File: src/rtl/fb_pkg.sv
// fb_pkg: shared framebuffer geometry defaults and rectangle-writer state encoding
package fb_pkg;
  localparam int SCREEN_W_DEF = 640;
  localparam int SCREEN_H_DEF = 480;
  localparam int ADDR_W_DEF = 19;
  localparam int COLOR_W_DEF = 4;
  typedef enum logic [1:0] {IDLE, SETUP, FILL, DONE} state_t;
endpackage

File: src/rtl/rect_clip.sv
// rect_clip: combinational clipping of a rectangle command to the screen bounds
module rect_clip import fb_pkg::*; #(
  parameter int SCREEN_W = SCREEN_W_DEF,
  parameter int SCREEN_H = SCREEN_H_DEF
) (
  input  logic [9:0]  x0,
  input  logic [8:0]  y0,
  input  logic [9:0]  w,
  input  logic [8:0]  h,
  input  logic        clear,
  output logic [9:0]  bx0,
  output logic [8:0]  by0,
  output logic [10:0] xe,
  output logic [9:0]  ye,
  output logic        empty
);
  localparam logic [10:0] scr_w = 11'(SCREEN_W);
  localparam logic [9:0] scr_h = 10'(SCREEN_H);
  logic [10:0] xs;
  logic [9:0] ys;
  always_comb begin
    xs = {1'b0, x0} + {1'b0, w};
    ys = {1'b0, y0} + {1'b0, h};
    bx0 = clear ? '0 : x0;
    by0 = clear ? '0 : y0;
    xe = (clear || xs > scr_w) ? scr_w : xs;
    ye = (clear || ys > scr_h) ? scr_h : ys;
    empty = !clear && (w == '0 || h == '0 || {1'b0, x0} >= scr_w || {1'b0, y0} >= scr_h);
  end
endmodule

File: src/rtl/fb_rect_writer.sv
// fb_rect_writer: fills a clipped rectangle (or the whole screen) with one framebuffer write per cycle
module fb_rect_writer import fb_pkg::*; #(
  parameter int SCREEN_W = SCREEN_W_DEF,
  parameter int SCREEN_H = SCREEN_H_DEF,
  parameter int ADDR_W = ADDR_W_DEF,
  parameter int COLOR_W = COLOR_W_DEF
) (
  input  logic               clock,
  input  logic               reset_n,
  input  logic               cmd_valid,
  output logic               cmd_ready,
  input  logic [9:0]         cmd_x0,
  input  logic [8:0]         cmd_y0,
  input  logic [9:0]         cmd_w,
  input  logic [8:0]         cmd_h,
  input  logic [COLOR_W-1:0] cmd_color,
  input  logic               cmd_clear,
  output logic [ADDR_W-1:0]  wr_addr,
  output logic [COLOR_W-1:0] wr_data,
  output logic               wr_en,
  output logic               busy,
  output logic               done
);
  localparam logic [ADDR_W-1:0] row_step = ADDR_W'(SCREEN_W);
  state_t state, state_n;
  logic [9:0] x0_r, w_r, bx0, bx0_r;
  logic [8:0] y0_r, h_r, by0;
  logic clear_r, empty, last, row_end;
  logic [COLOR_W-1:0] color_r;
  logic [10:0] xe, xe_r, x_r;
  logic [9:0] ye, ye_r, y_r;
  logic [ADDR_W-1:0] row_r, row0;

  function automatic logic [ADDR_W-1:0] times_w(input logic [8:0] y);
    logic [ADDR_W-1:0] acc;
    acc = '0;
    for (int i = 0; i < 32; i++) acc = SCREEN_W[i] ? acc + (ADDR_W'(y) << i) : acc;
    return acc;
  endfunction

  rect_clip #(.SCREEN_W(SCREEN_W), .SCREEN_H(SCREEN_H)) u_clip (
    .x0(x0_r), .y0(y0_r), .w(w_r), .h(h_r), .clear(clear_r),
    .bx0(bx0), .by0(by0), .xe(xe), .ye(ye), .empty(empty)
  );

  always_comb begin
    row_end = x_r == xe_r - 11'd1;
    last = row_end && y_r == ye_r - 10'd1;
    row0 = times_w(by0);
    state_n = state == IDLE  ? (cmd_valid ? SETUP : IDLE) :
              state == SETUP ? (empty ? DONE : FILL) :
              state == FILL  ? (last ? DONE : FILL) : IDLE;
  end

  assign cmd_ready = state == IDLE;
  assign busy = state != IDLE;
  assign wr_en = state == FILL;
  assign done = state == DONE;

  always_ff @(posedge clock) begin
    if (!reset_n) state <= IDLE;
    else state <= state_n;
  end

  always_ff @(posedge clock) begin
    if (!reset_n) begin
      x0_r <= '0;
      y0_r <= '0;
      w_r <= '0;
      h_r <= '0;
      clear_r <= 1'b0;
      color_r <= '0;
      bx0_r <= '0;
      xe_r <= '0;
      ye_r <= '0;
      x_r <= '0;
      y_r <= '0;
      row_r <= '0;
      wr_addr <= '0;
      wr_data <= '0;
    end else if (state == IDLE && cmd_valid) begin
      x0_r <= cmd_x0;
      y0_r <= cmd_y0;
      w_r <= cmd_w;
      h_r <= cmd_h;
      clear_r <= cmd_clear;
      color_r <= cmd_color;
    end else if (state == SETUP && !empty) begin
      bx0_r <= bx0;
      xe_r <= xe;
      ye_r <= ye;
      x_r <= {1'b0, bx0};
      y_r <= {1'b0, by0};
      row_r <= row0;
      wr_addr <= row0 + ADDR_W'(bx0);
      wr_data <= color_r;
    end else if (state == FILL && !last) begin
      x_r <= row_end ? {1'b0, bx0_r} : x_r + 11'd1;
      y_r <= row_end ? y_r + 10'd1 : y_r;
      row_r <= row_end ? row_r + row_step : row_r;
      wr_addr <= row_end ? row_r + row_step + ADDR_W'(bx0_r) : wr_addr + ADDR_W'(1);
    end
  end
endmodule
File: config.mk
export PLATFORM = asap7
export DESIGN_NAME = fb_rect_writer
export DESIGN_NICKNAME = d
export VERILOG_FILES = /design/src/rtl/fb_pkg.sv /design/src/rtl/rect_clip.sv /design/src/rtl/fb_rect_writer.sv
export SDC_FILE = /design/constraint.sdc
export NUM_CORES = 1
export LEC_CHECK = 0
export BUFFER_PORTS_ARGS = -buffer_cell BUFx4_ASAP7_75t_R
export CAP_MARGIN = 20
export CORE_UTILIZATION = 50
export CORNER = BC
export CTS_BUF_LIST = BUFx4_ASAP7_75t_R
export DETAILED_ROUTE_END_ITERATION = 8
export PLACE_DENSITY = 0.79
export SLEW_MARGIN = 15
export SYNTH_ARGS = -nofsm -noshare
export SYNTH_HDL_FRONTEND = slang
export SYNTH_SLANG_ARGS = --single-unit
File: constraint.sdc
# times in ps, capacitances in fF
create_clock -name clock -period 390 [get_ports clock]
set_input_delay 97.5 -clock clock [delete_from_list [all_inputs] [get_ports clock]]
set_output_delay 97.5 -clock clock [all_outputs]
set_load 0.5 [all_outputs]
File: asap7_excerpts/config.mk
# From asap7/config.mk (excerpt)
# The design's config.mk overrides what is set with ?=.
export DONT_USE_CELLS          = *x1p*_ASAP7* *xp*_ASAP7*
export DONT_USE_CELLS          += SDF* ICG*
export IO_PLACER_H             ?= M4
export IO_PLACER_V             ?= M5
export MIN_ROUTING_LAYER       ?= M2
export MIN_CLK_ROUTING_LAYER   ?= M4
export MAX_ROUTING_LAYER       ?= M7
File: asap7_excerpts/tech.lef
# From asap7/lef/asap7_tech_1x_201209.lef (excerpt)
LAYER M2
  TYPE ROUTING ;
  DIRECTION HORIZONTAL ;
  WIDTH 0.018 ;
  PITCH 0.045 0.036 ;
END M2
LAYER M3
  TYPE ROUTING ;
  DIRECTION VERTICAL ;
  PITCH 0.036 ;
  WIDTH 0.018 ;
END M3
LAYER M4
  TYPE ROUTING ;
  DIRECTION HORIZONTAL ;
  PITCH 0.048 ;
  WIDTH 0.024 ;
END M4
LAYER M5
  TYPE ROUTING ;
  DIRECTION VERTICAL ;
  PITCH 0.048 ;
  WIDTH 0.024 ;
END M5
LAYER M6
  TYPE ROUTING ;
  DIRECTION HORIZONTAL ;
  PITCH 0.064 ;
  WIDTH 0.032 ;
END M6
LAYER M7
  TYPE ROUTING ;
  DIRECTION VERTICAL ;
  PITCH 0.064 ;
  WIDTH 0.032 ;
  TYPE ROUTING ;
  DIRECTION VERTICAL ;
END M7
# From asap7/lef/asap7sc7p5t_28_R_1x_220121a.lef (excerpt)
SITE asap7sc7p5t
  CLASS CORE ;
  SIZE 0.054 BY 0.270 ;
END asap7sc7p5t
File: asap7_excerpts/setRC.tcl
# From asap7/setRC.tcl (excerpt)
# kohm/um and fF/um, for estimates until the routed wires are extracted.
set_layer_rc -layer M2 -resistance 4.62311E-02 -capacitance 1.84542E-01
set_layer_rc -layer M3 -resistance 3.63251E-02 -capacitance 1.53955E-01
set_layer_rc -layer M4 -resistance 2.03083E-02 -capacitance 1.89434E-01
set_layer_rc -layer M5 -resistance 1.93005E-02 -capacitance 1.71593E-01
set_layer_rc -layer M6 -resistance 1.18619E-02 -capacitance 1.76146E-01
set_layer_rc -layer M7 -resistance 1.25311E-02 -capacitance 1.47030E-01
set_wire_rc -signal -resistance 3.23151E-02 -capacitance 1.73323E-01
set_wire_rc -clock -resistance 5.13971E-02 -capacitance 1.44549E-01
File: asap7_excerpts/cells.lib
/* Excerpt of the cell library that the flow read, with its values unchanged. Cells: for some kinds
   of gate, the type with the most total area after synthesis of run 1. It also covers part of the
   worst setup path after synthesis of run 1. Delay tables are given for some arcs of that path. Of
   an arc's conditions, only those that set its delay on the path are kept. Further tables are
   examples, with their first few index points only. All files have the units and conditions of the
   first. Everything else is left out. */
/* asap7/lib/NLDM/asap7sc7p5t_AO_RVT_FF_nldm_211120.lib.gz */
library (asap7sc7p5t_AO_RVT_FF_nldm_211120) {
  delay_model : table_lookup;
  capacitive_load_unit (1,ff);
  leakage_power_unit : "1pW";
  time_unit : "1ps";
  voltage_unit : "1V";
  nom_temperature : 0;
  nom_voltage : 0.77;
  operating_conditions (PVT_0P77V_0C) {
    process : 1;
    temperature : 0;
    voltage : 0.77;
  }
  lu_table_template (delay_template_7x7_x1) {
    variable_1 : input_net_transition;
    variable_2 : total_output_net_capacitance;
  }
  cell (AO21x1_ASAP7_75t_R) {
    area : 0.08748;
    leakage_power () {
      value : 82.0151;
    }
    pin (Y) {
      direction : output;
      function : "(A1 * A2) + (B)";
      max_capacitance : 46.08;
    }
    pin (A1) {
      direction : input;
      capacitance : 0.620008;
      rise_capacitance : 0.620008;
      fall_capacitance : 0.611597;
    }
    pin (A2) {
      direction : input;
      capacitance : 0.634173;
      rise_capacitance : 0.634173;
      fall_capacitance : 0.634001;
    }
    pin (B) {
      direction : input;
      capacitance : 0.634463;
      rise_capacitance : 0.626818;
      fall_capacitance : 0.634463;
    }
  }
  cell (AO32x1_ASAP7_75t_R) {
    area : 0.11664;
    pin (Y) {
      direction : output;
      function : "(A1 * A2 * A3) + (B1 * B2)";
      max_capacitance : 46.08;
      timing () {
        related_pin : "B1";
        timing_sense : positive_unate;
        timing_type : combinational;
        when : "(A1 * A2 * !A3 * B2)";
        cell_rise (delay_template_7x7_x1) {
          index_1 ("5, 10, 20, 40, 80, 160, 320");
          index_2 ("0.72, 1.44, 2.88, 5.76, 11.52, 23.04, 46.08");
          values ( \
            "16.8329, 19.613, 24.254, 32.4048, 47.7453, 77.9582, 138.234", \
            "18.3232, 21.0975, 25.7432, 33.883, 49.1919, 79.4527, 139.728", \
            "20.9916, 23.7609, 28.403, 36.5695, 51.9224, 82.1477, 142.43", \
            "25.0875, 27.9222, 32.6875, 40.9668, 56.3739, 86.591, 146.889", \
            "30.5432, 33.4858, 38.3202, 46.7112, 62.3064, 92.6008, 152.949", \
            "37.4331, 40.6787, 45.7846, 54.3027, 69.8692, 100.239, 161.05", \
            "45.7148, 49.4236, 55.0615, 64.0474, 79.7327, 110.122, 170.542" \
          );
        }
      }
    }
    pin (A1) {
      direction : input;
      capacitance : 0.555933;
      rise_capacitance : 0.551033;
      fall_capacitance : 0.555933;
    }
    pin (A2) {
      direction : input;
      capacitance : 0.469737;
      rise_capacitance : 0.469737;
      fall_capacitance : 0.466388;
    }
    pin (A3) {
      direction : input;
      capacitance : 0.517448;
      rise_capacitance : 0.517448;
      fall_capacitance : 0.513832;
    }
    pin (B1) {
      direction : input;
      capacitance : 0.485909;
      rise_capacitance : 0.485159;
      fall_capacitance : 0.485909;
    }
    pin (B2) {
      direction : input;
      capacitance : 0.443089;
      rise_capacitance : 0.443089;
      fall_capacitance : 0.437955;
    }
  }
}
/* asap7/lib/NLDM/asap7sc7p5t_OA_RVT_FF_nldm_211120.lib.gz */
library (asap7sc7p5t_OA_RVT_FF_nldm_211120) {
  lu_table_template (delay_template_7x7_x1) {
    variable_1 : input_net_transition;
    variable_2 : total_output_net_capacitance;
  }
  cell (OA211x2_ASAP7_75t_R) {
    area : 0.11664;
    leakage_power () {
      value : 109.87;
    }
    pin (Y) {
      direction : output;
      function : "(A1 * B * C) + (A2 * B * C)";
      max_capacitance : 92.16;
    }
    pin (A1) {
      direction : input;
      capacitance : 0.541166;
      rise_capacitance : 0.536639;
      fall_capacitance : 0.541166;
    }
    pin (A2) {
      direction : input;
      capacitance : 0.570419;
      rise_capacitance : 0.570067;
      fall_capacitance : 0.570419;
    }
    pin (B) {
      direction : input;
      capacitance : 0.437017;
      rise_capacitance : 0.437017;
      fall_capacitance : 0.430291;
    }
    pin (C) {
      direction : input;
      capacitance : 0.447261;
      rise_capacitance : 0.447261;
      fall_capacitance : 0.439142;
    }
  }
  cell (OA221x2_ASAP7_75t_R) {
    area : 0.23328;
    pin (Y) {
      direction : output;
      function : "(A1 * B1 * C) + (A1 * B2 * C) + (A2 * B1 * C) + (A2 * B2 * C)";
      max_capacitance : 92.16;
      timing () {
        related_pin : "B2";
        timing_sense : positive_unate;
        timing_type : combinational;
        when : "(A1 * !A2 * !B1 * C)";
        cell_fall (delay_template_7x7_x1) {
          index_1 ("5, 10, 20, 40, 80, 160, 320");
          index_2 ("1.44, 2.88, 5.76, 11.52, 23.04, 46.08, 92.16");
          values ( \
            "22.8921, 25.7014, 30.2277, 37.8903, 51.8113, 78.7738, 132.382", \
            "24.1364, 26.9421, 31.4659, 39.1226, 53.0522, 80.017, 133.623", \
            "27.1048, 29.9007, 34.4087, 42.0746, 56.0119, 82.975, 136.591", \
            "33.0725, 35.8975, 40.4665, 48.136, 62.1099, 89.0728, 142.691", \
            "42.0717, 45.0898, 49.8222, 57.7026, 71.7974, 98.8286, 152.444", \
            "55.3093, 58.633, 63.6764, 71.7602, 85.9623, 113.097, 166.848", \
            "76.1415, 79.8407, 85.4017, 93.9413, 108.39, 135.491, 189.229" \
          );
        }
      }
    }
    pin (A1) {
      direction : input;
      capacitance : 0.961795;
      rise_capacitance : 0.961795;
      fall_capacitance : 0.953844;
    }
    pin (A2) {
      direction : input;
      capacitance : 1.02501;
      rise_capacitance : 1.02501;
      fall_capacitance : 1.00875;
    }
    pin (B1) {
      direction : input;
      capacitance : 0.942725;
      rise_capacitance : 0.942725;
      fall_capacitance : 0.935752;
    }
    pin (B2) {
      direction : input;
      capacitance : 1.00898;
      rise_capacitance : 1.00898;
      fall_capacitance : 0.994162;
    }
    pin (C) {
      direction : input;
      capacitance : 0.985599;
      rise_capacitance : 0.983979;
      fall_capacitance : 0.985599;
    }
  }
}
/* asap7/lib/NLDM/asap7sc7p5t_SIMPLE_RVT_FF_nldm_211120.lib.gz */
library (asap7sc7p5t_SIMPLE_RVT_FF_nldm_250407) {
  power_lut_template (power_template_7x7) {
    variable_1 : input_transition_time;
    variable_2 : total_output_net_capacitance;
  }
  cell (NAND2x1_ASAP7_75t_R) {
    area : 0.08748;
    cell_leakage_power : 73.0228;
    leakage_power () {
      value : 73.0228;
    }
    pin (Y) {
      direction : output;
      function : "(!A) + (!B)";
      max_capacitance : 46.08;
    }
    pin (A) {
      direction : input;
      capacitance : 1.07898;
      rise_capacitance : 1.07898;
      fall_capacitance : 1.04531;
    }
    pin (B) {
      direction : input;
      capacitance : 1.08055;
      rise_capacitance : 1.07894;
      fall_capacitance : 1.08055;
    }
  }
  cell (XNOR2x2_ASAP7_75t_R) {
    area : 0.16038;
    cell_leakage_power : 154.365;
    leakage_power () {
      value : 154.365;
    }
    pin (Y) {
      direction : output;
      function : "(A * B) + (!A * !B)";
      max_capacitance : 92.16;
      internal_power () {
        related_pin : "B";
        rise_power (power_template_7x7) {
          index_1 ("5, 10, 20");
          index_2 ("1.44, 2.88, 5.76");
          values ( \
            "1.28126, 1.30148, 1.31864", \
            "1.26902, 1.28803, 1.30624", \
            "1.2616, 1.28099, 1.29937" \
          );
        }
      }
    }
    pin (A) {
      direction : input;
      capacitance : 1.08224;
      rise_capacitance : 1.07583;
      fall_capacitance : 1.08224;
    }
    pin (B) {
      direction : input;
      capacitance : 1.01434;
      rise_capacitance : 1.01434;
      fall_capacitance : 0.918217;
    }
  }
}
/* asap7/lib/NLDM/asap7sc7p5t_SEQ_RVT_FF_nldm_220123.lib */
library (asap7sc7p5t_SEQ_RVT_FF_nldm_220123) {
  power_lut_template (passive_power_template_7x1) {
    variable_1 : input_transition_time;
  }
  cell (DFFHQNx1_ASAP7_75t_R) {
    area : 0.2916;
    leakage_power () {
      value : 150.698;
    }
    pin (QN) {
      direction : output;
      function : "IQN";
      max_capacitance : 46.08;
    }
    pin (CLK) {
      direction : input;
      capacitance : 0.52201;
      rise_capacitance : 0.517449;
      fall_capacitance : 0.52201;
      internal_power () {
        when : "(!D * !QN)";
        fall_power (passive_power_template_7x1) {
          index_1 ("5, 10, 20");
          values ( \
            "0.729938, 0.724046, 0.718802" \
          );
        }
      }
    }
    pin (D) {
      direction : input;
      capacitance : 0.62135;
      rise_capacitance : 0.62135;
      fall_capacitance : 0.619256;
    }
    ff (IQN,IQNN) {
      clocked_on : "CLK";
      next_state : "!D";
    }
  }
}
The excerpt's cells in the synthesized netlist of run 1.
Cells by type: DFFHQNx1 (number 130, area 37.908 um2); XNOR2x2 (number 64, area 10.264 um2); OA211x2 (number 85, area 9.914 um2); NAND2x1 (number 105, area 9.185 um2); AO21x1 (number 68, area 5.949 um2); AO32x1 (number 26, area 3.033 um2); OA221x2 (number 3, area 0.700 um2); other types (35) (number 663, area 63.846 um2); all cells (number 1144, area 140.799 um2).

Cell delays on the worst setup path before layout of run 1. Ideal clock, no wire load.

Path kind: flip-flop to flip-flop. Launch clock arrival: 0.0 ps.

Arcs: DFFHQNx1 (arc CLK->QN, transitions rise->fall, input slew 0.0 ps, load capacitance 4.42 fF, cell delay 44.8 ps, output arrival 44.8 ps); OR2x2 (arc B->Y, transitions fall->fall, input slew 32.0 ps, load capacitance 1.65 fF, cell delay 23.9 ps, output arrival 68.6 ps); FAx1 (arc CI->CON, transitions fall->rise, input slew 9.2 ps, load capacitance 1.70 fF, cell delay 19.9 ps, output arrival 88.6 ps); INVx1 (arc A->Y, transitions rise->fall, input slew 39.2 ps, load capacitance 1.08 fF, cell delay 11.1 ps, output arrival 99.7 ps); MAJx2 (arc C->Y, transitions fall->fall, input slew 13.8 ps, load capacitance 2.07 fF, cell delay 22.9 ps, output arrival 122.5 ps); OA221x2 (arc B2->Y, transitions fall->fall, input slew 10.4 ps, load capacitance 0.61 fF, cell delay 22.7 ps, output arrival 145.2 ps); OR3x1 (arc B->Y, transitions fall->fall, input slew 8.1 ps, load capacitance 2.16 fF, cell delay 24.5 ps, output arrival 169.7 ps); MAJx2 (arc C->Y, transitions fall->fall, input slew 15.5 ps, load capacitance 1.08 fF, cell delay 21.5 ps, output arrival 191.3 ps); MAJx2 (arc C->Y, transitions fall->fall, input slew 8.6 ps, load capacitance 1.65 fF, cell delay 20.8 ps, output arrival 212.1 ps); FAx1 (arc CI->SN, transitions fall->fall, input slew 9.7 ps, load capacitance 1.24 fF, cell delay 34.2 ps, output arrival 246.3 ps); INVx1 (arc A->Y, transitions fall->rise, input slew 29.2 ps, load capacitance 0.57 fF, cell delay 9.3 ps, output arrival 255.6 ps); AND2x2 (arc A->Y, transitions rise->rise, input slew 10.9 ps, load capacitance 1.68 fF, cell delay 16.2 ps, output arrival 271.8 ps); AND5x1 (arc A->Y, transitions rise->rise, input slew 9.1 ps, load capacitance 0.63 fF, cell delay 25.5 ps, output arrival 297.3 ps); AO21x1 (arc A2->Y, transitions rise->rise, input slew 11.8 ps, load capacitance 1.11 fF, cell delay 15.4 ps, output arrival 312.7 ps); OA211x2 (arc A1->Y, transitions rise->rise, input slew 10.0 ps, load capacitance 3.14 fF, cell delay 24.0 ps, output arrival 336.7 ps); AO32x1 (arc B1->Y, transitions rise->rise, input slew 15.3 ps, load capacitance 0.62 fF, cell delay 19.4 ps, output arrival 356.0 ps).

Arrival time: 356.0 ps. Data required time: 374.6 ps. Slack: 18.6 ps.

==> impl_metrics.toml, run 1 <==
[sta]
finClkSkew_ps = 5.477
fin_tns_setup_ps = 0
rsz0062_at_grt = "false"
setup_viol = 0
max_slew_margin = 0.5491
slew_viol_final = 0
max_freq_mhz = 2705
hold_violations = 0
min_period_ps = 369.7
layout_worst_path_cycle_share = 0.9478
worst_slew_pin_slew_ps = 144.3

[pwr]
p_per_area_nw_per_um2 = 11170
seqPwrFrac = 0.397
vdd_drop_max_uv = 3561
power_leakage_nw = 100.6
switching_share = 0.3580
p_sw_w = 0.0005988
intPower_w = 0.001074
p_comb_frac = 0.400
clockPowerShare = 0.203

[die]
io_pins = 73
die_h_um = 18.78
rows = 61
die_w_um = 18.78
die-area_um2 = 352.7
initial_utilization = 0.5107
core_area_um2 = 275.7

[clock_tree]
ctsHoldBuffers = 0
cts_tree = "done"
clockBufferDepth = 2
cts_buffers = 17
clk_latency_ps = 57
cts_resized = 0
path_clk_slew_ps = 22
cts_setup_buffers = 0
cts_num_sinks = 130
htree_levels = 4
cts-root-buf = "BUFx4"

[layout]
antenna_cells = 0
areaGrowthSynthToFinish_pct = 6.379
fin_nets = 1219
post-route-util = 0.5433
final_layout_size_suffix_gt1_frac = 0.4042

[logic_synthesis]
synth_most_common_cell = "DFFHQNx1"
synth_ff_type = "DFFHQNx1"
avgSynthCellArea_um2 = 0.1231
yosysUniqueCellTypes = 42
synthTopCellsByArea = "DFFHQNx1 (27%), XNOR2x2 (7.3%), OA211x2 (7.0%)"
netlist_area_um2 = 140.8
syn_nets = 1195
synth_cells = 1144
ys_top_cells_by_count = "DFFHQNx1 (130), NAND2x1 (105), INVx1 (99)"
ys_async_sr_fraction = 0
synth_top_area_share = 0.2692
synth_warnings = 1
yosysTopAreaCell = "DFFHQNx1"
yosysSeqAreaShare = 0.2692
ys_ff_latch = 130

[critical_path]
worstPathCellList = "OR2x2, FAx1, INVx1, MAJx2, OA221x2, OR3x1, MAJx2, MAJx2, FAx1, INVx1, AND2x2, AND5x1, AO21x1, OA211x2, AO32x1"
cp_common_cell = "MAJx2"
critical_path_class = "flip-flop to flip-flop"
reg2regPathDepth = 15
cp-endpoint = "xe_r[1]"
path_max_fanout = 7
crit_path_end_kind = "flip-flop"
cpPeakStageDelay_ps = 40
cp.arrival_ps = 418
reg2reg_slack_ps = 20
critPathLaunchType = "flip-flop"
r2r-start = "x0_r[0]"
worst_ep_required_time_ps = 438
timing.rr.end = "xe_r[1]"
slowest_stage = "DFFHQNx1"
setup.worst_path.start = "x0_r[0]"

[routing]
vias_per_cell = 8.014
first_iter_violations = 372
wl_um = 2750
postRouteAntennaNets = 0
vias = 10430
wire_per_inst_um = 2.112
drt_pass1_iterations = 4
route.detailed.drc = 0

[global_route]
first_global_vias = 9335
grt_max_degree = 58
grt_pass1_wl_um = 4489
grt.total_usage = 0.09653
overflow = 0

[hold_path]
hold_path_depth = 1
hp-class = "flip-flop to flip-flop"

[flow_run]
maxCapViolCount = 0

[run_status]
status = "finished, final reports clean"

[placed_design]
dp_hpwl_um = 2053
port-buffer-count = 72
gp_congestion = 0.5793
## critical path, delay by kind of cell, from the launching register on
kind	cells	cell delay [ps]
adder cells (fa/ha/maj)	5	124
AND/OR/NAND/NOR	4	88
AO/OA/AOI/OAI	4	85
flip-flops	1	40
buffers and inverters	2	22
## through the flow
| step | setup WS [ps] | hold slack, ps | cells | total power, W | area (um^2) |
|---|---|---|---|---|---|
| floorplan | 18.59 | 45.59 | 1144 | 0.001267 | 140.8 |
| global placement | 25.10 | 50.04 | 1271 | 0.001343 | 146.9 |
| detailed placement | 20.66 | 50.04 | 1271 | 0.001350 | 146.9 |
| CTS | 20.94 | 50.38 | 1302 | 0.001673 | 149.8 |
| global route | 8.899 | 51.85 | 1302 | 0.001720 | 149.8 |
| finish | 20.35 | 50.58 | 1302 | 0.001673 | 149.8 |
## power by group through the flow
stage               sequential [W]  clock [W]  combinational [W]
floorplan                 0.000651          0           0.000615
global placement          0.000683          0           0.000661
detailed placement        0.000684          0           0.000666
CTS                       0.000665   0.000340           0.000667
global route              0.000670   0.000355           0.000695
finish                    0.000665   0.000340           0.000668
## layout by cell type (no fill, tap or decap), types with 8 or more instances in the layout
cell type / synthesis / layout
AND2x2: 48 / 48
AND3x1: 46 / 46
AND4x1: 18 / 18
AND5x1: 8 / 8
AO21x1: 68 / 68
AO221x1: 9 / 9
AO32x1: 26 / 26
AOI21x1: 26 / 26
BUFx3: 11 / 22
BUFx4: 0 / 89
DFFHQNx1: 130 / 130
INVx1: 99 / 99
MAJx2: 19 / 19
NAND2x1: 105 / 104
NOR2x1: 38 / 38
OA211x2: 85 / 85
OA21x2: 49 / 49
OAI21x1: 29 / 29
OR2x2: 37 / 37
OR3x1: 41 / 40
OR4x1: 20 / 20
OR5x1: 10 / 10
XNOR2x2: 64 / 64
XOR2x2: 24 / 24
## routing by layer
layer  vias up  wire length (um)  track usage
M2        5704              1137       0.2503
M3         638              1255       0.1791
M6           0                 0            0
M4          33               321      0.02622
M7           -                 0            0
M5           0                36      0.01696
M1        4059                 -            -
## flip-flops by register name (all words and copies together) (netlist names), 10 cells and up
name,flops
xe_r,10
row_r,12
bx0_r,10
x0_r,10
y_r,10
wr_addr,19
x_r,11
w_r,10
## area by class of cell
class	instances	area, um^2
Multi-Input combinational cell	822	91.24
Clock buffer	17	1.735
Tap cell	122	3.558
Timing Repair Buffer	98	9.856
Sequential cell	130	37.91
Inverter	99	4.330
Fill cell	1384	125.9
Clock inverter	14	1.152
## cells by family (layout without fill, tap and decap cells)
kind of cell / count (synthesis) / count (layout) / synth area share
AO/OA/AOI/OAI: 327 / 327 / 0.2706
flip-flops: 130 / 130 / 0.2692
adder cells (fa/ha/maj): 24 / 24 / 0.02496
AND/OR/NAND/NOR: 382 / 382 / 0.2505
XOR/XNOR: 89 / 89 / 0.1015
buffers and inverters: 192 / 228 / 0.08326
## worst min path at each step
stage	startpoint	to
after floorplan	x_r[9]	x_r[9]
after global placement	x_r[9]	x_r[9]
after detailed placement	x_r[9]	x_r[9]
after CTS	x_r[9]	x_r[9]
after global routing	x_r[9]	x_r[9]
final	x_r[9]	x_r[9]
Power figures use the tool's default switching activity.
==> run 2: changes to the inputs <==
--- a/config.mk
+++ b/config.mk
@@ -5,6 +5,7 @@
 export SDC_FILE = /design/constraint.sdc
 export NUM_CORES = 1
 export LEC_CHECK = 0
+export ABC_AREA = 1
 export BUFFER_PORTS_ARGS = -buffer_cell BUFx4_ASAP7_75t_R
 export CAP_MARGIN = 20
 export CORE_UTILIZATION = 50
@@ -12,6 +13,7 @@
 export CTS_BUF_LIST = BUFx4_ASAP7_75t_R
 export DETAILED_ROUTE_END_ITERATION = 8
 export PLACE_DENSITY = 0.79
+export REMOVE_ABC_BUFFERS = 1
 export SLEW_MARGIN = 15
 export SYNTH_ARGS = -nofsm -noshare
 export SYNTH_HDL_FRONTEND = slang
==> impl_metrics.toml, run 2 <==
[routing]
vias = 10030
vias_per_cell = 6.700
drt_pass1_iterations = 4
wire_per_inst_um = 1.774
route.detailed.drc = 0
wl_um = 2655
postRouteAntennaNets = 0
first_iter_violations = 220

[clock_tree]
cts_setup_buffers = 0
cts_buffers = 17
clockBufferDepth = 2
cts_resized = 0
path_clk_slew_ps = 22
clk_latency_ps = 58
cts-root-buf = "BUFx4"
cts_num_sinks = 130
cts_tree = "done"
ctsHoldBuffers = 0
htree_levels = 4

[critical_path]
crit_path_end_kind = "flip-flop"
worst_ep_required_time_ps = 445
cpPeakStageDelay_ps = 55
slowest_stage = "AND2x2"
path_max_fanout = 67
cp_num_buf_inv = 2
worstPathCellList = "INVx1, AND3x1, AOI211x1, AOI21x1, NOR2x2, BUFx3, AND2x2, NAND2x1, NAND2x1, NOR2x1, NOR2x1"
cp.arrival_ps = 398
critical_path_class = "flip-flop to flip-flop"
cpLargestDelayFamily = "simple AND/OR/NAND/NOR gates"
critPathLaunchType = "flip-flop"

[pwr]
clockPowerShare = 0.217
p_comb_frac = 0.409
vdd_drop_max_uv = 2939
intPower_w = 0.001021
switching_share = 0.3829
p_total_w = 0.001655
power_leakage_nw = 108.0
p_sw_w = 0.0006337
seqPwrFrac = 0.374
p_per_area_nw_per_um2 = 10170

[logic_synthesis]
avgSynthCellArea_um2 = 0.1155
synth_cells = 1306
synth_warnings = 1
synth_ff_type = "DFFHQNx1"
yosysSeqAreaShare = 0.2514
netlist_area_um2 = 150.8
ys_top_cells_by_count = "NAND2x1 (195), INVx1 (186), NOR2x1 (166)"
synth_top_area_share = 0.2514
yosysTopAreaCell = "DFFHQNx1"
synthTopCellsByArea = "DFFHQNx1 (25%), NAND2x1 (11%), XOR2x2 (11%)"
yosysUniqueCellTypes = 41
ys_ff_latch = 130
synth_most_common_cell = "NAND2x1"
ys_async_sr_fraction = 0

[sta]
rsz0062_at_grt = "false"
hold_ws_ps = 36.58
layout_worst_path_cycle_share = 0.8804
setup_viol = 0
max_slew_margin = 0.3567
slew_viol_final = 0
hold_violations = 0
fin_ws_ps = 46.62
max_freq_mhz = 2912
worst_slew_pin_slew_ps = 205.8
min_period_ps = 343.4
finClkSkew_ps = 5.491

[global_route]
grt.total_usage = 0.08993
grt_pass1_wl_um = 4365
first_global_vias = 9339
overflow = 0
grt_max_degree = 88

[layout]
reg_top3 = "wr_addr: 19 flops, row_r: 12 flops, x_r: 11 flops"
layout_commonest_cell = "NAND2x1"
fin_nets = 1407
final_cells = 1497
areaGrowthSynthToFinish_pct = 7.861
top_register = "wr_addr"
layout_common_cells = "NAND2x1 (195), INVx1 (186), NOR2x1 (165)"
final_layout_size_suffix_gt1_frac = 0.2732
largest_reg_flops = 19
antenna_cells = 0
post-route-util = 0.5430

[hold_path]
hp-class = "flip-flop to flip-flop"

[placed_design]
port-buffer-count = 72
dp_hpwl_um = 2051
gp_congestion = 0.5560
placed_cells = 1465
place_ws_ps = 40.26

[die]
core_area_um2 = 299.5
die_w_um = 19.37
initial_utilization = 0.5034
die_h_um = 19.37
rows = 64
die-area_um2 = 375.0
io_pins = 73

[flow_run]
maxCapViolCount = 0

[run_status]
status = "finished, final reports clean"
run 2: changes by cell type after synthesis, moves of 48 or more:
cell     change
XNOR2x2     -51
AOI21x1     +79
XOR2x2      +77
INVx1       +87
NOR2x1     +128
OA211x2     -48
NAND2x1     +90
run 2: layout make-up:
class	count	area, um^2
clock buffer	17	1.735
fill	1557	136.9
tap	128	3.732
multi-input combinational	930	100.3
clock inverter	15	1.575
inverter	189	8.325
sequential	130	37.91
timing repair buffer	88	9.098
run 2: per-stage QoR:
| step | cell area, um^2 | setup TNS, ps |
|---|---|---|
| floorplan | 146.4 | -24293 |
| global placement | 159.3 | 0 |
| detailed placement | 159.3 | 0 |
| CTS | 162.6 | 0 |
| global route | 162.6 | 0 |
| finish | 162.6 | 0 |
run 2: kinds of logic (layout without fill, tap and decap cells):
logic type      count (synthesis)  after routing  synth area share
fa+ha+maj                       7              7          0.008509
xor+xnor                      115            115            0.1224
simple gates                  501            501            0.3053
compound gates                307            307            0.2283
buf+inv                       246            309           0.08412
flops                         130            130            0.2514
run 2: path summary, 6_finish.rpt:
| check | start | endpoint | slack (ps) | cells past startpoint |
|---|---|---|---|---|
| worst min-delay path | wr_data[0] | wr_data[0] | 37 | 1 |
| worst max-delay path | y0_r[5] | x_r[1] | 47 | 11 |
| worst min register to register | wr_data[0] | wr_data[0] | 37 | 1 |
| worst max register to register | y0_r[5] | x_r[1] | 47 | 11 |
run 2: power groups by stage:
| stage | combinational (W) | sequential, W | clock [W] |
|---|---|---|---|
| 6_report | 0.000677 | 0.000619 | 0.000359 |
| 4_1_cts | 0.000678 | 0.000620 | 0.000362 |
| 3_5_place_dp | 0.000677 | 0.000639 | 0 |
| 2_1_floorplan | 0.000596 | 0.000635 | 0 |
| 5_1_grt | 0.000706 | 0.000623 | 0.000376 |
| 3_3_place_gp | 0.000671 | 0.000639 | 0 |
run 2: metal layers:
| layer | wire [um] | vias up | track usage |
|---|---|---|---|
| M1 | - | 4222 | - |
| M2 | 1122 | 5362 | 0.2183 |
| M3 | 1275 | 408 | 0.1790 |
| M4 | 220 | 38 | 0.02302 |
| M5 | 36 | 0 | 0.01574 |
| M6 | 0 | 0 | 0 |
| M7 | 0 | - | 0 |
==> run 3: changes to the inputs <==
--- a/config.mk
+++ b/config.mk
@@ -10,7 +10,6 @@
 export CAP_MARGIN = 20
 export CORE_UTILIZATION = 50
 export CORNER = BC
-export CTS_BUF_LIST = BUFx4_ASAP7_75t_R
 export DETAILED_ROUTE_END_ITERATION = 8
 export PLACE_DENSITY = 0.79
 export REMOVE_ABC_BUFFERS = 1
==> impl_metrics.toml, run 3 (synthesis gave the netlist of run 2 again) <==
[sta]
hold_violations = 0
rsz0062_at_grt = "false"
worst_slew_pin_slew_ps = 142.8
slew_viol_final = 0
layout_worst_path_cycle_share = 0.8633
hold_ws_ps = 36.45
max_freq_mhz = 2970
max_slew_margin = 0.5538
min_period_ps = 336.7
finClkSkew_ps = 5.243
setup_viol = 0

[clock_tree]
htree_levels = 4
cts_num_sinks = 130
cts-root-buf = "BUFx4"
cts_resized = 0
clockBufferDepth = 2
cts_tree = "done"
clk_latency_ps = 64
cts_buffers = 17
cts_setup_buffers = 0
ctsHoldBuffers = 0
path_clk_slew_ps = 13

[die]
die_w_um = 19.37
die_h_um = 19.37
rows = 64
core_area_um2 = 299.5
die-area_um2 = 375.0
initial_utilization = 0.5034
io_pins = 73

[global_route]
grt_max_degree = 88
first_global_vias = 9360
overflow = 0
grt_pass1_wl_um = 4400
grt.total_usage = 0.09083

[critical_path]
cp_common_cell = "NAND2x2"
slowest_stage = "NAND2x1"
critical_path_class = "flip-flop to flip-flop"
cp.arrival_ps = 389
critPathLaunchType = "flip-flop"
worstPathCellList = "AND2x4, AND3x4, NAND2x2, NOR2x1, NAND2x1, XOR2x2, NAND2x2, INVx2, NAND2x2, OAI21x1, NAND2x1, BUFx6f, OAI21x1, AOI21x1"
worst_ep_required_time_ps = 442
path_max_fanout = 15
cpPeakStageDelay_ps = 56
crit_path_end_kind = "flip-flop"

[routing]
wire_per_inst_um = 1.784
vias = 10090
first_iter_violations = 195
vias_per_cell = 6.738
route.detailed.drc = 0
drt_pass1_iterations = 4
wl_um = 2673
postRouteAntennaNets = 0

[layout]
largest_reg_flops = 19
fin_nets = 1408
layout_commonest_cell = "NAND2x1"
reg_top3 = "wr_addr: 19 flops, row_r: 12 flops, x_r: 11 flops"
final_layout_size_suffix_gt1_frac = 0.2737
fillers = 1544
areaGrowthSynthToFinish_pct = 9.234
final_cells = 1498
antenna_cells = 0
top_register = "wr_addr"
layout_common_cells = "NAND2x1 (195), INVx1 (186), NOR2x1 (165)"

[pwr]
p_per_area_nw_per_um2 = 11100
power_leakage_nw = 110.4
vdd_drop_max_uv = 4352

[placed_design]
placed_cells = 1465
gp_congestion = 0.5560
dp_hpwl_um = 2051
port-buffer-count = 72

[hold_path]
hp-class = "flip-flop to flip-flop"

[flow_run]
maxCapViolCount = 0

[run_status]
status = "finished, final reports clean"
run 3: cell count changes in the layout (fill, tap and decap cells not counted), sizes merged:
cell and delta:
BUF +3, INV -2
run 3: path summary, 6_finish.rpt:
check | to | slack [ps] | start | cells after the start
max | wr_addr[12] | 53 | xe_r[0] | 14
min reg2reg | wr_data[0] | 36 | wr_data[0] | 1
max reg2reg | wr_addr[12] | 53 | xe_r[0] | 14
min | wr_data[0] | 36 | wr_data[0] | 1
run 3: metrics by stage:
step / TNS (ps) / util / area, um^2 / power, W / setup WS [ps]
after floorplan: -24293 / - / 146.4 / 0.001232 / -370.6
after global placement: 0 / 0.5319 / 159.3 / 0.001310 / 46.82
after detailed placement: 0 / 0.5319 / 159.3 / 0.001316 / 40.26
after CTS: 0 / 0.5488 / 164.4 / 0.001831 / 43.80
after global routing: 0 / 0.5499 / 164.7 / 0.001878 / 42.48
final: 0 / 0.5499 / 164.7 / 0.001828 / 53.30
run 3: final cells by class:
type | count | area, um^2 | share of cell area
clock buffers | 19 | 3.601 | 0.02186
clock inverters | 13 | 1.458 | 0.008852
multi-input cells | 930 | 100.3 | 0.6087
well taps | 128 | 3.732 | 0.02266
flip-flops and latches | 130 | 37.91 | 0.2301
inverters | 189 | 8.325 | 0.05054
repair buffers | 89 | 9.419 | 0.05718
run 3: power by group:
part / switching [W] / total (W) / internal [W]
clock network: 0.000247 / 0.000525 / 0.000278
logic: 0.000359 / 0.000679 / 0.000320
registers: 0.0000478 / 0.000624 / 0.000576
run 3: per-layer routing:
layer / part of all wire / vias up / track usage / routed length [um]
M1: - / 4223 / - / -
M2: 0.43 / 5437 / 0.2187 / 1138
M3: 0.48 / 389 / 0.1819 / 1288
M4: 0.077 / 45 / 0.02270 / 206
M5: 0.015 / 0 / 0.01707 / 39
M6: 0 / 0 / 0 / 0
M7: 0 / - / 0 / 0
run 3: critical path: cells and delay by family, from the launching register on:
family / cells / cell delay [ps]
AO/OA/AOI/OAI: 3 / 36
XOR/XNOR: 1 / 25
buffers and inverters: 2 / 41
flip-flops: 1 / 49
AND/OR/NAND/NOR: 8 / 160
